## src/rtl/addsub_acc.sv

```systemverilog
// ============================================================================
// addsub_acc : registered signed add/sub/accumulate with carry, overflow,
//              optional saturation and a saturating overflow counter. Rev 1.0
// ============================================================================
`default_nettype none

module addsub_acc #(
    parameter int N  = 8,
    parameter int CW = 4
) (
    input  logic          clk,
    input  logic          resetn,
    input  logic          in_valid,
    output logic          in_ready,
    input  logic [1:0]    op,
    input  logic          carryin,
    input  logic          sat_en,
    input  logic [N-1:0]  X,
    input  logic [N-1:0]  Y,
    input  logic          clr_count,
    output logic          out_valid,
    input  logic          out_ready,
    output logic [N-1:0]  S,
    output logic          carryout,
    output logic          overflow,
    output logic [N-1:0]  acc,
    output logic [CW-1:0] ovf_count
);

    localparam logic [1:0]    OP_ADD  = 2'b00;
    localparam logic [1:0]    OP_SUB  = 2'b01;
    localparam logic [1:0]    OP_ACC  = 2'b10;
    localparam logic [1:0]    OP_CLR  = 2'b11;
    localparam logic [N-1:0]  MAX_POS = {1'b0, {(N-1){1'b1}}};
    localparam logic [N-1:0]  MIN_NEG = {1'b1, {(N-1){1'b0}}};
    localparam logic [CW-1:0] CNT_MAX = {CW{1'b1}};

    logic          accept;
    logic [N-1:0]  opa;
    logic [N-1:0]  opb;
    logic          cin;
    logic [N:0]    sum;
    logic [N-1:0]  raw;
    logic          ovf_raw;
    logic [N-1:0]  res;

    assign in_ready = !out_valid || out_ready;
    assign accept   = in_valid && in_ready;

    // CLR feeds zeros with no carry, so the raw sum and flags come out 0.
    always_comb begin
        opa = '0;
        opb = '0;
        cin = 1'b0;
        unique case (op)
            OP_ADD: begin
                opa = X;
                opb = Y;
                cin = carryin;
            end
            OP_SUB: begin
                opa = X;
                opb = ~Y;
                cin = carryin;
            end
            OP_ACC: begin
                opa = acc;
                opb = X;
                cin = carryin;
            end
            OP_CLR: begin
                opa = '0;
                opb = '0;
                cin = 1'b0;
            end
            default: begin
                opa = '0;
                opb = '0;
                cin = 1'b0;
            end
        endcase
    end

    always_comb begin
        sum     = {1'b0, opa} + {1'b0, opb} + {{N{1'b0}}, cin};
        raw     = sum[N-1:0];
        ovf_raw = (opa[N-1] == opb[N-1]) && (raw[N-1] != opa[N-1]);
        res     = raw;
        if (sat_en && ovf_raw) begin
            res = opa[N-1] ? MIN_NEG : MAX_POS;
        end
    end

    always_ff @(posedge clk or negedge resetn) begin
        if (!resetn) begin
            S         <= '0;
            carryout  <= 1'b0;
            overflow  <= 1'b0;
            out_valid <= 1'b0;
        end else if (accept) begin
            S         <= res;
            carryout  <= sum[N];
            overflow  <= ovf_raw;
            out_valid <= 1'b1;
        end else if (out_ready) begin
            out_valid <= 1'b0;
        end
    end

    always_ff @(posedge clk or negedge resetn) begin
        if (!resetn) begin
            acc <= '0;
        end else if (accept) begin
            if (op == OP_ACC) begin
                acc <= res;
            end else if (op == OP_CLR) begin
                acc <= '0;
            end
        end
    end

    // Clear wins over a same-cycle increment and ignores the handshake.
    always_ff @(posedge clk or negedge resetn) begin
        if (!resetn) begin
            ovf_count <= '0;
        end else if (clr_count) begin
            ovf_count <= '0;
        end else if (accept && ovf_raw && (ovf_count != CNT_MAX)) begin
            ovf_count <= ovf_count + 1'b1;
        end
    end

endmodule

`default_nettype wire

```

## config.mk

```make
export PLATFORM = asap7
export DESIGN_NAME = addsub_acc
export DESIGN_NICKNAME = d
export VERILOG_FILES = /design/src/rtl/addsub_acc.sv
export SDC_FILE = /design/constraint.sdc
export NUM_CORES = 1
export LEC_CHECK = 0
export BUFFER_PORTS_ARGS = -buffer_cell BUFx4_ASAP7_75t_R
export CORE_UTILIZATION = 40
export CORNER = BC
export CTS_BUF_LIST = BUFx2_ASAP7_75t_R
export DETAILED_ROUTE_END_ITERATION = 16
export GPL_ROUTABILITY_DRIVEN = 0
export SYNTH_ARGS = -nofsm -noshare
export SYNTH_HDL_FRONTEND = slang
export SYNTH_SLANG_ARGS = --single-unit
```

## constraint.sdc

```tcl
# times in ps, capacitances in fF
create_clock -name clk -period 533 [get_ports clk]
set_input_delay 26.65 -clock clk [delete_from_list [all_inputs] [get_ports clk]]
set_output_delay 26.65 -clock clk [all_outputs]
set_load 5 [all_outputs]
```

==> metrics, run 1 <==
Synth Warn # 1; TNS Setup 0 ps; crit path max fanout 29; CTS tree done; final hold violation count 0; vias per inst 6.56; Final Max Tran Viols 0; CORE AREA a little over 80 µm²; final cell count without fillers 393; leakage 22.6 nW; final worst-path cycle share 65.5%; total power 261 µW; critical path type in2reg; Die Footprint about 130 µm²; flops & latches, synth 23; cell accounting for the most synthesized area DFFASRHQNx1; DRT Pass-1 Iters 4; Root Driver BUFx2; Distinct cells, synth 42; largest net degree at the start of global routing 30; GR Overflow Total 0; vias 2579; worst clock skew 3.68 ps; Post-Route WL 703 µm; # fillers roughly 440; I/O Pins 49; first-pass GRT wire length 1140 µm; TritonCTS Buffers 3; top post-synthesis cells by area DFFASRHQNx1 (26%), XOR2x2 (7.5%), AO21x1 (5.4%); Worst-Margin Slew 110 ps; Total GRT Usage under 10%; Startpoint Class primary input; outcome completed; worst skew pair latency around 36 ps; wire per inst 1.79 µm; final setup fails 0; Crit. End Element flip-flop; Fmax around 2.9 GHz; placed instance count a little under 400; height of the chip 11.2 µm; post_cts resized 0; Final ANT Viol Nets 0; Initial Util 41.7%; top_reg_cell synth DFFASRHQNx1; hpwl dp 559 µm; asr flop ratio synth 100%; vias in the first global route 2416; Arr. time, crit path around 370 ps; cell area after synthesis 34.1 µm²; Synth Area per Inst 0.127 µm²; Seq/Total Area, Yosys 25.6%; Clock Path Buffers 2; Layout Cell Area excl Fill 40.6 µm²; Final nets roughly 360; Port Buffer Count 48; HP Class in2async; placed instance area 40.2 µm²; pwr dens about 6400 mW/mm²; Critical Path RT 556 ps; Slew HR 65.6%; clk sinks 23; maximum VDD drop roughly 1500 µV; n_diodes 0; DRC Markers 0; CTS H-tree lvls 1; Worst-path clk slew 28 ps; initial DRC count 115; Core Rows 33; max cap viols 0; share of the synthesized area in the top cell type roughly 26%; Synth-to-Final Area Change 19.2%; unrepaired setup endpoints after global routing no; minimum clock period 349 ps; share of cells above drive strength 1 41.0%; Die Span X 11.2 µm; Cells after Synth 268
[synthesized netlist by cell type, types with 5 or more instances]
| master | number |
|---|---|
| INVx1 | 35 |
| DFFASRHQNx1 | 23 |
| AO21x1 | 21 |
| OA21x2 | 18 |
| AND2x2 | 17 |
| XOR2x2 | 16 |
| AND3x1 | 14 |
| NAND2x1 | 13 |
| BUFx2 | 10 |
| OR3x1 | 10 |
| AO22x1 | 9 |
| AND4x1 | 8 |
| AO221x1 | 7 |
| NOR2x1 | 7 |
| OA211x2 | 6 |
| OR2x2 | 5 |
| XNOR2x2 | 5 |
[repair_timing]
| item | in CTS | in global routing |
|---|---|---|
| setup buffers | 0 | 0 |
| hold buffers | 2 | 0 |
| hold endpoints to repair | 24 | 0 |
[cells in the final DEF (no fill, tap or decap), drive strengths merged, types with 2 or more instances in the layout]
cell type	count
NAND2	14
OR4	3
DFFASRHQN	23
AND3	14
OA22	2
AND4	8
AOI22	2
NOR2	7
AO32	2
INV	36
AND2	17
AOI211	4
AO221	8
OR2	5
AO31	3
TIEHI	23
AO21	21
OR3	10
OA21	18
OA211	6
OAI22	2
OAI21	2
FA	2
BUF	54
AO22	10
NOR3	2
AND5	3
XOR2	16
XNOR2	5
[cell families (layout without fill, tap and decap cells)]
family / after synthesis / after routing / share of synthesized area, %
AO/OA/AOI/OAI: 84 / 84 / 30.7
other: 1 / 23 / 0.128
flip-flops: 23 / 23 / 25.6
AND/OR/NAND/NOR: 83 / 83 / 22.6
buffers and inverters: 53 / 90 / 9.54
adder cells (fa/ha/maj): 3 / 3 / 1.58
XOR/XNOR: 21 / 21 / 9.88
[cell type report]
cell class                      instances  area [µm²]  share of cell area [%]
Clock buffer                            4       0.292                   0.717
Inverter                               36        1.59                    3.91
Multi-Input combinational cell        191        22.1                    54.3
Sequential cell                        23        8.72                    21.4
Tap cell                               66        1.92                    4.73
Tie cell                               23        1.01                    2.47
Timing Repair Buffer                   50        5.04                    12.4
[state kept, by name (all words and copies together), names as in the netlist]
register / flops
out_valid: 1
overflow: 1
ovf_count: 4
acc: 8
carryout: 1
S: 8
[final timing paths]
kind                       cells past startpoint  slack [ps]      from      endpoint
min reg2reg                                    1          39      S[7]          S[7]
max                                           12         184     op[1]        acc[7]
min                                            2           5    resetn  ovf_count[3]
max in group asynchronous                      2         514    resetn        acc[0]
min in group clk                               3           7  in_valid     out_valid
max reg2reg                                   12         231    acc[0]        acc[7]
[worst max-delay path, stage by stage]
cell	delay (ps)
BUFx4	31
INVx1	55
AO22x1	40
FAx1	19
INVx1	16
AO22x1	20
OA211x2	27
MAJx2	25
AO221x2	33
OR4x1	25
OA211x2	30
OAI22x1	10
[layer usage]
metal / wire length (µm) / track usage (%)
M2: 288 / 16.4
M3: 336 / 13.7
M4: 55 / 1.58
M5: 23 / 2.04
M6: 0 / 0
M7: 0 / 0
[through the flow]
stage | worst slack (ps) | hold slack, ps | util [%]
finish | 184 | 5.13 | 49.7
global route | 170 | 4.93 | 49.7
CTS | 189 | 5.18 | 49.7
detailed placement | 150 | 35.2 | 49.2
global placement | 155 | 35.2 | 49.2
floorplan | 194 | 9.75 | -
[power breakdown]
| group | switching [mW] | internal, mW |
|---|---|---|
| Clock | 0.0193 | 0.0101 |
| Sequential | 0.00699 | 0.0666 |
| Combinational | 0.0806 | 0.0772 |
Note: power is estimated with default switching activity, not from simulation.
==> run 2, diff against run 1 <==
==> constraint.sdc (replaced) <==
# times in ps, capacitances in fF
create_clock -name clk -period 298 [get_ports clk]
set_input_delay 14.9 -clock clk [delete_from_list [all_inputs] [get_ports clk]]
set_output_delay 14.9 -clock clk [all_outputs]
set_load 5 [all_outputs]
==> run 2 against run 1 <==
Effect of this change:
- sequential cell count did not move
- clock-buffer cell count fell by 1
- wire length increased by 0.57%
- critical endpoint unchanged
- largest power group unchanged
==> metrics, run 2 (synthesis results as in run 1) <==
outcome completed; Switching Fraction 40.8% (-0.13 points); Arr. time, crit path 315 ps (-56 ps); crit path max fanout 5 (-83%); Combinational Power Share 61.8% (+1.3 points); top flop regs S (8), acc (8), ovf_count (4); DRC Markers 0 (unchanged); placed instance area 41.5 µm² (+3.3%); Slew HR 75.1% (+9.5 points); vias 2687 (+4.2%); Internal 283 µW (+84%); CTS H-tree lvls 1 (unchanged); Die Footprint 126 µm² (unchanged); final worst-path cycle share 98.2%; Port Buffer Count 48 (unchanged); crit-path leading delay family compound AO/OA/AOI/OAI gates; max cap viols 0 (unchanged); CP max-delay cell DFFASRHQNx1; wire per inst 1.71 µm (-4.3%); n_diodes 0 (unchanged); CORE AREA 81.8 µm² (unchanged); first-pass GRT wire length 1140 µm (-0.53%); crit-path cells INVx1 -> AND3x1 -> AO21x1 -> FAx1 -> INVx1 -> AO22x1 -> OA211x2 -> MAJx2 -> AO221x2 -> OR4x1 -> OA211x2 -> OAI22x1; total power 479 µW (+84%); critical path type reg2reg; initial DRC count 93 (-19%); Final Max Tran Viols 0 (unchanged); unrepaired setup endpoints after global routing yes; Final ANT Viol Nets 0 (unchanged); hpwl dp 564 µm (+0.89%); most common cell after layout, fill and taps aside BUFx4; Post-Route WL 707 µm (+0.57%); Die Span X 11.2 µm (unchanged); pwr dens 11300 mW/mm² (+76%); share of cells above drive strength 1 45.0% (+4.0 points); Worst-Margin Slew 79.7 ps (-30.5 ps); sw power 195 µW (+83%); largest net degree at the start of global routing 24 (-20%); Worst-path clk slew 30 ps (+2 ps); Hold WS 2.28 ps (-2.85 ps); Fmax 3.42 GHz; # fillers 460 (+4.8%); Root Driver BUFx2; Synth-to-Final Area Change 24.3%; Clk network pwr share 10.7% (-0.6 points); height of the chip 11.2 µm (unchanged); Final nets 375 (+5.6%); CP bufs+invs 2 (-1); GR Overflow Total 0 (unchanged); final core occ 51.8% (+2.1 points); Sequential Power Share 27.5% (-0.7 points); Startpoint Class flip-flop; vias per inst 6.51 (-0.86%); Core Rows 33 (unchanged); DRT Pass-1 Iters 4 (unchanged); Initial Util 41.7% (unchanged); most frequent cells in the layout BUFx4 (48), INVx1 (35), DFFASRHQNx1 (23), TIEHIx1 (23), AO21x1 (21); TritonCTS Buffers 3 (unchanged); clk sinks 23 (unchanged); worst skew pair latency 36 ps (about the same); Crit. End Element flip-flop; Clock Path Buffers 2 (unchanged); HP Class in2reg; vias in the first global route 2456 (+1.7%); CP peak stage delay 43 ps (-12 ps); Critical Path RT 321 ps (-235 ps); r2r setup slk 5 ps (-226 ps); worst clock skew 3.70 ps (+0.0157 ps); Layout Cell Area excl Fill 42.4 µm² (+4.2%); I/O Pins 49 (unchanged); maximum VDD drop 2600 µV (+77%); leakage 24.0 nW (+6.0%); minimum clock period about 290 ps; Total GRT Usage 6.88% (-0.054 points); CTS tree done; final hold violation count 0 (unchanged); final setup fails 0 (unchanged)
## run 2: through the flow
step	cells	worst slack [ps]	TNS (ps)
6_report	413	5.47	0
2_1_floorplan	290	-7.90	-12.9
5_1_grt	413	-2.62	-4.65
3_5_place_dp	402	1.62	0
4_1_cts	411	0.244	0
3_3_place_gp	402	4.88	0
## run 2: worst register-to-register path: stages, from the launching register on
cell,delay (ps)
DFFASRHQNx1,43
INVx1,10
AND3x1,13
AO21x1,18
FAx1,16
INVx1,12
AO22x1,20
OA211x2,26
MAJx2,24
AO221x2,31
OR4x1,26
OA211x2,30
OAI22x1,10
## run 2: timing repair
item / CTS / global route
setup buffers: 0 / 2
resized for setup: 1 / 0
endpoints found under the setup margin: 1 / 14
pin swaps: 0 / 4
hold buffers: 5 / 0
hold endpoints to repair: 25 / 0
## run 2: worst paths after layout
check	from	to	cells past startpoint
setup / recovery	acc[0]	acc[7]	12
hold / removal	out_ready	out_valid	3
setup reg to reg	acc[0]	acc[7]	12
hold reg to reg	S[7]	S[7]	1
max in group asynchronous	resetn	S[0]	3
min in group asynchronous	resetn	ovf_count[3]	3
## run 2: area by class of cell
type                            instances  area (µm²)  area share [%]
Clock buffer                            3       0.219           0.516
Tap cell                               66        1.92            4.54
Clock inverter                          1      0.0583           0.138
Sequential cell                        23        8.72            20.6
Multi-Input combinational cell        191        22.1            52.2
Timing Repair Buffer                   70        6.75            15.9
Tie cell                               23        1.01            2.37
Inverter                               36        1.59            3.75
## run 2: power groups by stage
stage	sequential, mW	clock [mW]	combinational [mW]
after global routing	0.133	0.0547	0.309
after detailed placement	0.134	0	0.293
after global placement	0.134	0	0.293
final	0.132	0.0514	0.296
after CTS	0.132	0.0521	0.295
after floorplan	0.132	0	0.221
## run 2: per-layer routing
layer	routed length, µm	vias to the layer above	global-route usage, %
M2	300	1472	16.9
M5	27	0	2.18
M7	0	-	0
M6	0	0	0
M4	59	24	1.45
M3	321	113	13.0
M1	-	1078	-
==> run 3, diff against run 2 <==
--- a/config.mk
+++ b/config.mk
@@ -5,7 +5,8 @@
 export SDC_FILE = /design/constraint.sdc
 export NUM_CORES = 1
 export LEC_CHECK = 0
-export BUFFER_PORTS_ARGS = -buffer_cell BUFx4_ASAP7_75t_R
+export ABC_AREA = 1
+export BUFFER_PORTS_ARGS = -buffer_cell BUFx2_ASAP7_75t_R
 export CORE_UTILIZATION = 40
 export CORNER = BC
 export CTS_BUF_LIST = BUFx2_ASAP7_75t_R
==> run 3 against run 2 <==
Effect of this change:
- die area shrank 7.6%
- register-to-register slack improved by 18 ps
- largest cell class unchanged
- sequential cell count unchanged
- sequential share of layout area grew 3.2 points
- non-clock buffer count is 13 lower
- wire length decreased by 16%
- synthesized cell count decreased by 8.6%
- worst setup slack better by 18 ps
- design area decreased by 13%
- critical path depth unchanged
==> metrics, run 3 <==
Slew HR 76.3% (+1.1 points); DRT Pass-1 Iters 3 (-1); Distinct cells, synth 27 (-36%); Crit. End Element flip-flop; post-synthesis compound-gate area fraction 34.4% (+3.8 points); Final Max Tran Viols 0 (unchanged); CP bufs+invs 1 (-1); TNS Setup 0 ps (unchanged); initial DRC count 35 (-62%); cell area after synthesis 31.0 µm² (-9.2%); Synth Area per Inst 0.126 µm² (-0.67%); Worst-Margin Slew 76.0 ps (-3.67 ps); Critical Path RT 320 ps (about the same); I/O Pins 49 (unchanged); largest family of logic cells by synthesized area compound AO/OA/AOI/OAI gates; final worst-path cycle share 92.2% (-6.0 points); height of the chip 10.8 µm (-3.9%); DRC Markers 0 (unchanged); crit path max fanout 7 (+2); Port Buffer Count 48 (unchanged); Synth Warn # 1 (unchanged); TritonCTS Buffers 3 (unchanged); maximum VDD drop 2900 µV (+12%); placed instance count 373 (-7.2%); Root Driver BUFx2; Setup WS post-layout 23.4 ps (+17.9 ps); Post-CTS Setup Bufs 0 (unchanged); share of cells above drive strength 1 28.5% (-16 points); most frequent cells in the layout BUFx2 (57), INVx1 (46), OAI21x1 (32); worst skew pair latency 37 ps (about the same); Seq/Total Area, Yosys 28.2% (+2.6 points); Worst-path clk slew 31 ps (about the same); post-synthesis adder-cell area fraction 1.32% (-0.26 points); GR Overflow Total 0 (unchanged); flops & latches, synth 23 (unchanged); n_diodes 0 (unchanged); CTS H-tree lvls 1 (unchanged); most common cell after layout, fill and taps aside BUFx2; largest net degree at the start of global routing 25 (+4.2%); crit-path cells INVx1 -> AO22x1 -> FAx1 -> NAND2x1 -> OAI21x1 -> OAI21x1 -> NAND2x1 -> AOI21x1 -> NOR2x2 -> OAI21x1 -> AOI21x1 -> OAI21x1; Core Rows 32 (-3.0%); vias per inst 5.87 (-9.7%); crit-path leading delay family compound AO/OA/AOI/OAI gates; HP Class in2reg; CTS tree done; final cell count without fillers 383 (-7.3%); Fmax 3.64 GHz (+6.5%); Die Span X 10.8 µm (-3.9%); Startpoint Class flip-flop; Initial Util 41.0% (-0.72 points); asr flop ratio synth 100% (unchanged); Die Footprint 117 µm² (-7.6%); CORE AREA 75.6 µm² (-7.6%); leakage 17.1 nW (-29%); routed length on M3 311 µm (-3.1%); Final ANT Viol Nets 0 (unchanged); final hold violation count 0 (unchanged); Cells after Synth 245 (-8.6%); hpwl dp 495 µm (-12%); # fillers 466 (+1.3%); cell accounting for the most synthesized area DFFASRHQNx1; vias in the first global route 2235 (-9.0%); CP max-delay cell DFFASRHQNx1; first-pass GRT wire length 974 µm (-14%); unrepaired setup endpoints after global routing no; Setup Slack @ Placement 6.19 ps (+4.57 ps); Arr. time, crit path 296 ps (-19 ps); Synth top cells by count INVx1 (46), OAI21x1 (32), AOI21x1 (26); Clock Path Buffers 2 (unchanged); pwr dens 12800 mW/mm² (+13%); top post-synthesis cells by area DFFASRHQNx1 (28%), OAI21x1 (12%), AOI21x1 (9.8%); CP peak stage delay 47 ps (+4 ps); minimum clock period 275 ps (-17.9 ps); critical path type reg2reg; most frequent cell after synthesis INVx1; Synth-to-Final Area Change 18.4%; worst clock skew 4.46 ps (+0.767 ps); clk sinks 23 (unchanged); top flop regs S (8), acc (8), ovf_count (4); Final nets 347 (-7.5%); max cap viols 0 (unchanged); Post-Route WL 591 µm (-16%); final setup fails 0 (unchanged); hold_buf cts 6 (+1); Worst path most repeated cell OAI21x1; wire per inst 1.54 µm (-9.9%); simple-gate share of the synthesized area 18.9% (-3.7 points); M4 routed WL 39 µm (-34%); XOR/XNOR share of the synthesized area 4.15% (-5.7 points); top_reg_cell synth DFFASRHQNx1; outcome completed; post_cts resized 0 (-1); Total GRT Usage 6.55% (-0.33 points); M2 WL 216 µm (-28%); share of the synthesized area in the top cell type 28.2% (+2.6 points); vias 2249 (-16%)
## run 3: cells by family (layout without fill, tap and decap cells)
group / count (synthesis) / after routing
AO/OA/AOI/OAI: 96 / 96
XOR/XNOR: 8 / 8
buffers and inverters: 59 / 111
other: 1 / 23
flip-flops: 23 / 23
adder cells (fa/ha/maj): 2 / 2
AND/OR/NAND/NOR: 56 / 56
## run 3: worst min-delay path: stages
cell	delay (ps)
BUFx2	16
AO21x1	16
OAI21x1	5
## run 3: where the power goes
group          switching [mW]  total [mW]  internal, mW
Combinational           0.170       0.275         0.105
Sequential             0.0195       0.144         0.124
Clock                  0.0361      0.0510        0.0150
## run 3: area by class of cell
type / count / area [µm²] / share of cell area [%]
Tap cell: 64 / 1.87 / 5.09
Clock buffer: 3 / 0.219 / 0.597
Inverter: 50 / 2.39 / 6.52
Multi-Input combinational cell: 162 / 18.2 / 49.6
Sequential cell: 23 / 8.72 / 23.8
Clock inverter: 1 / 0.0583 / 0.159
Tie cell: 23 / 1.01 / 2.74
Timing Repair Buffer: 57 / 4.20 / 11.5
## run 3: final timing paths
check                      startpoint            to  slack (ps)  cells after the start
setup / recovery               acc[0]        acc[6]          23                     12
hold / removal               in_valid          S[2]           2                      3
setup reg to reg               acc[0]        acc[6]          23                     12
hold reg to reg                  S[7]          S[7]          39                      1
max in group asynchronous      resetn        acc[4]         272                      3
min in group asynchronous      resetn  ovf_count[3]           7                      3
## run 3: per-stage QoR
stage	total power, mW	area [µm²]	util (%)	hold WS [ps]
after floorplan	0.371	31.9	-	-2.00
after global placement	0.422	35.9	47.6	25.6
after detailed placement	0.423	35.9	47.6	25.7
after CTS	0.474	36.7	48.5	1.34
after global routing	0.488	36.7	48.5	1.63
final	0.470	36.7	48.5	1.85
## run 3: routing by layer
layer  up-vias  part of all wire [%]  track usage, %
M1         912                     -               -
M2        1230                    37            13.5
M3          76                    53            14.4
M4          31                   6.6            2.35
M5           0                   3.9            1.37
M6           0                     0               0
M7           -                     0               0
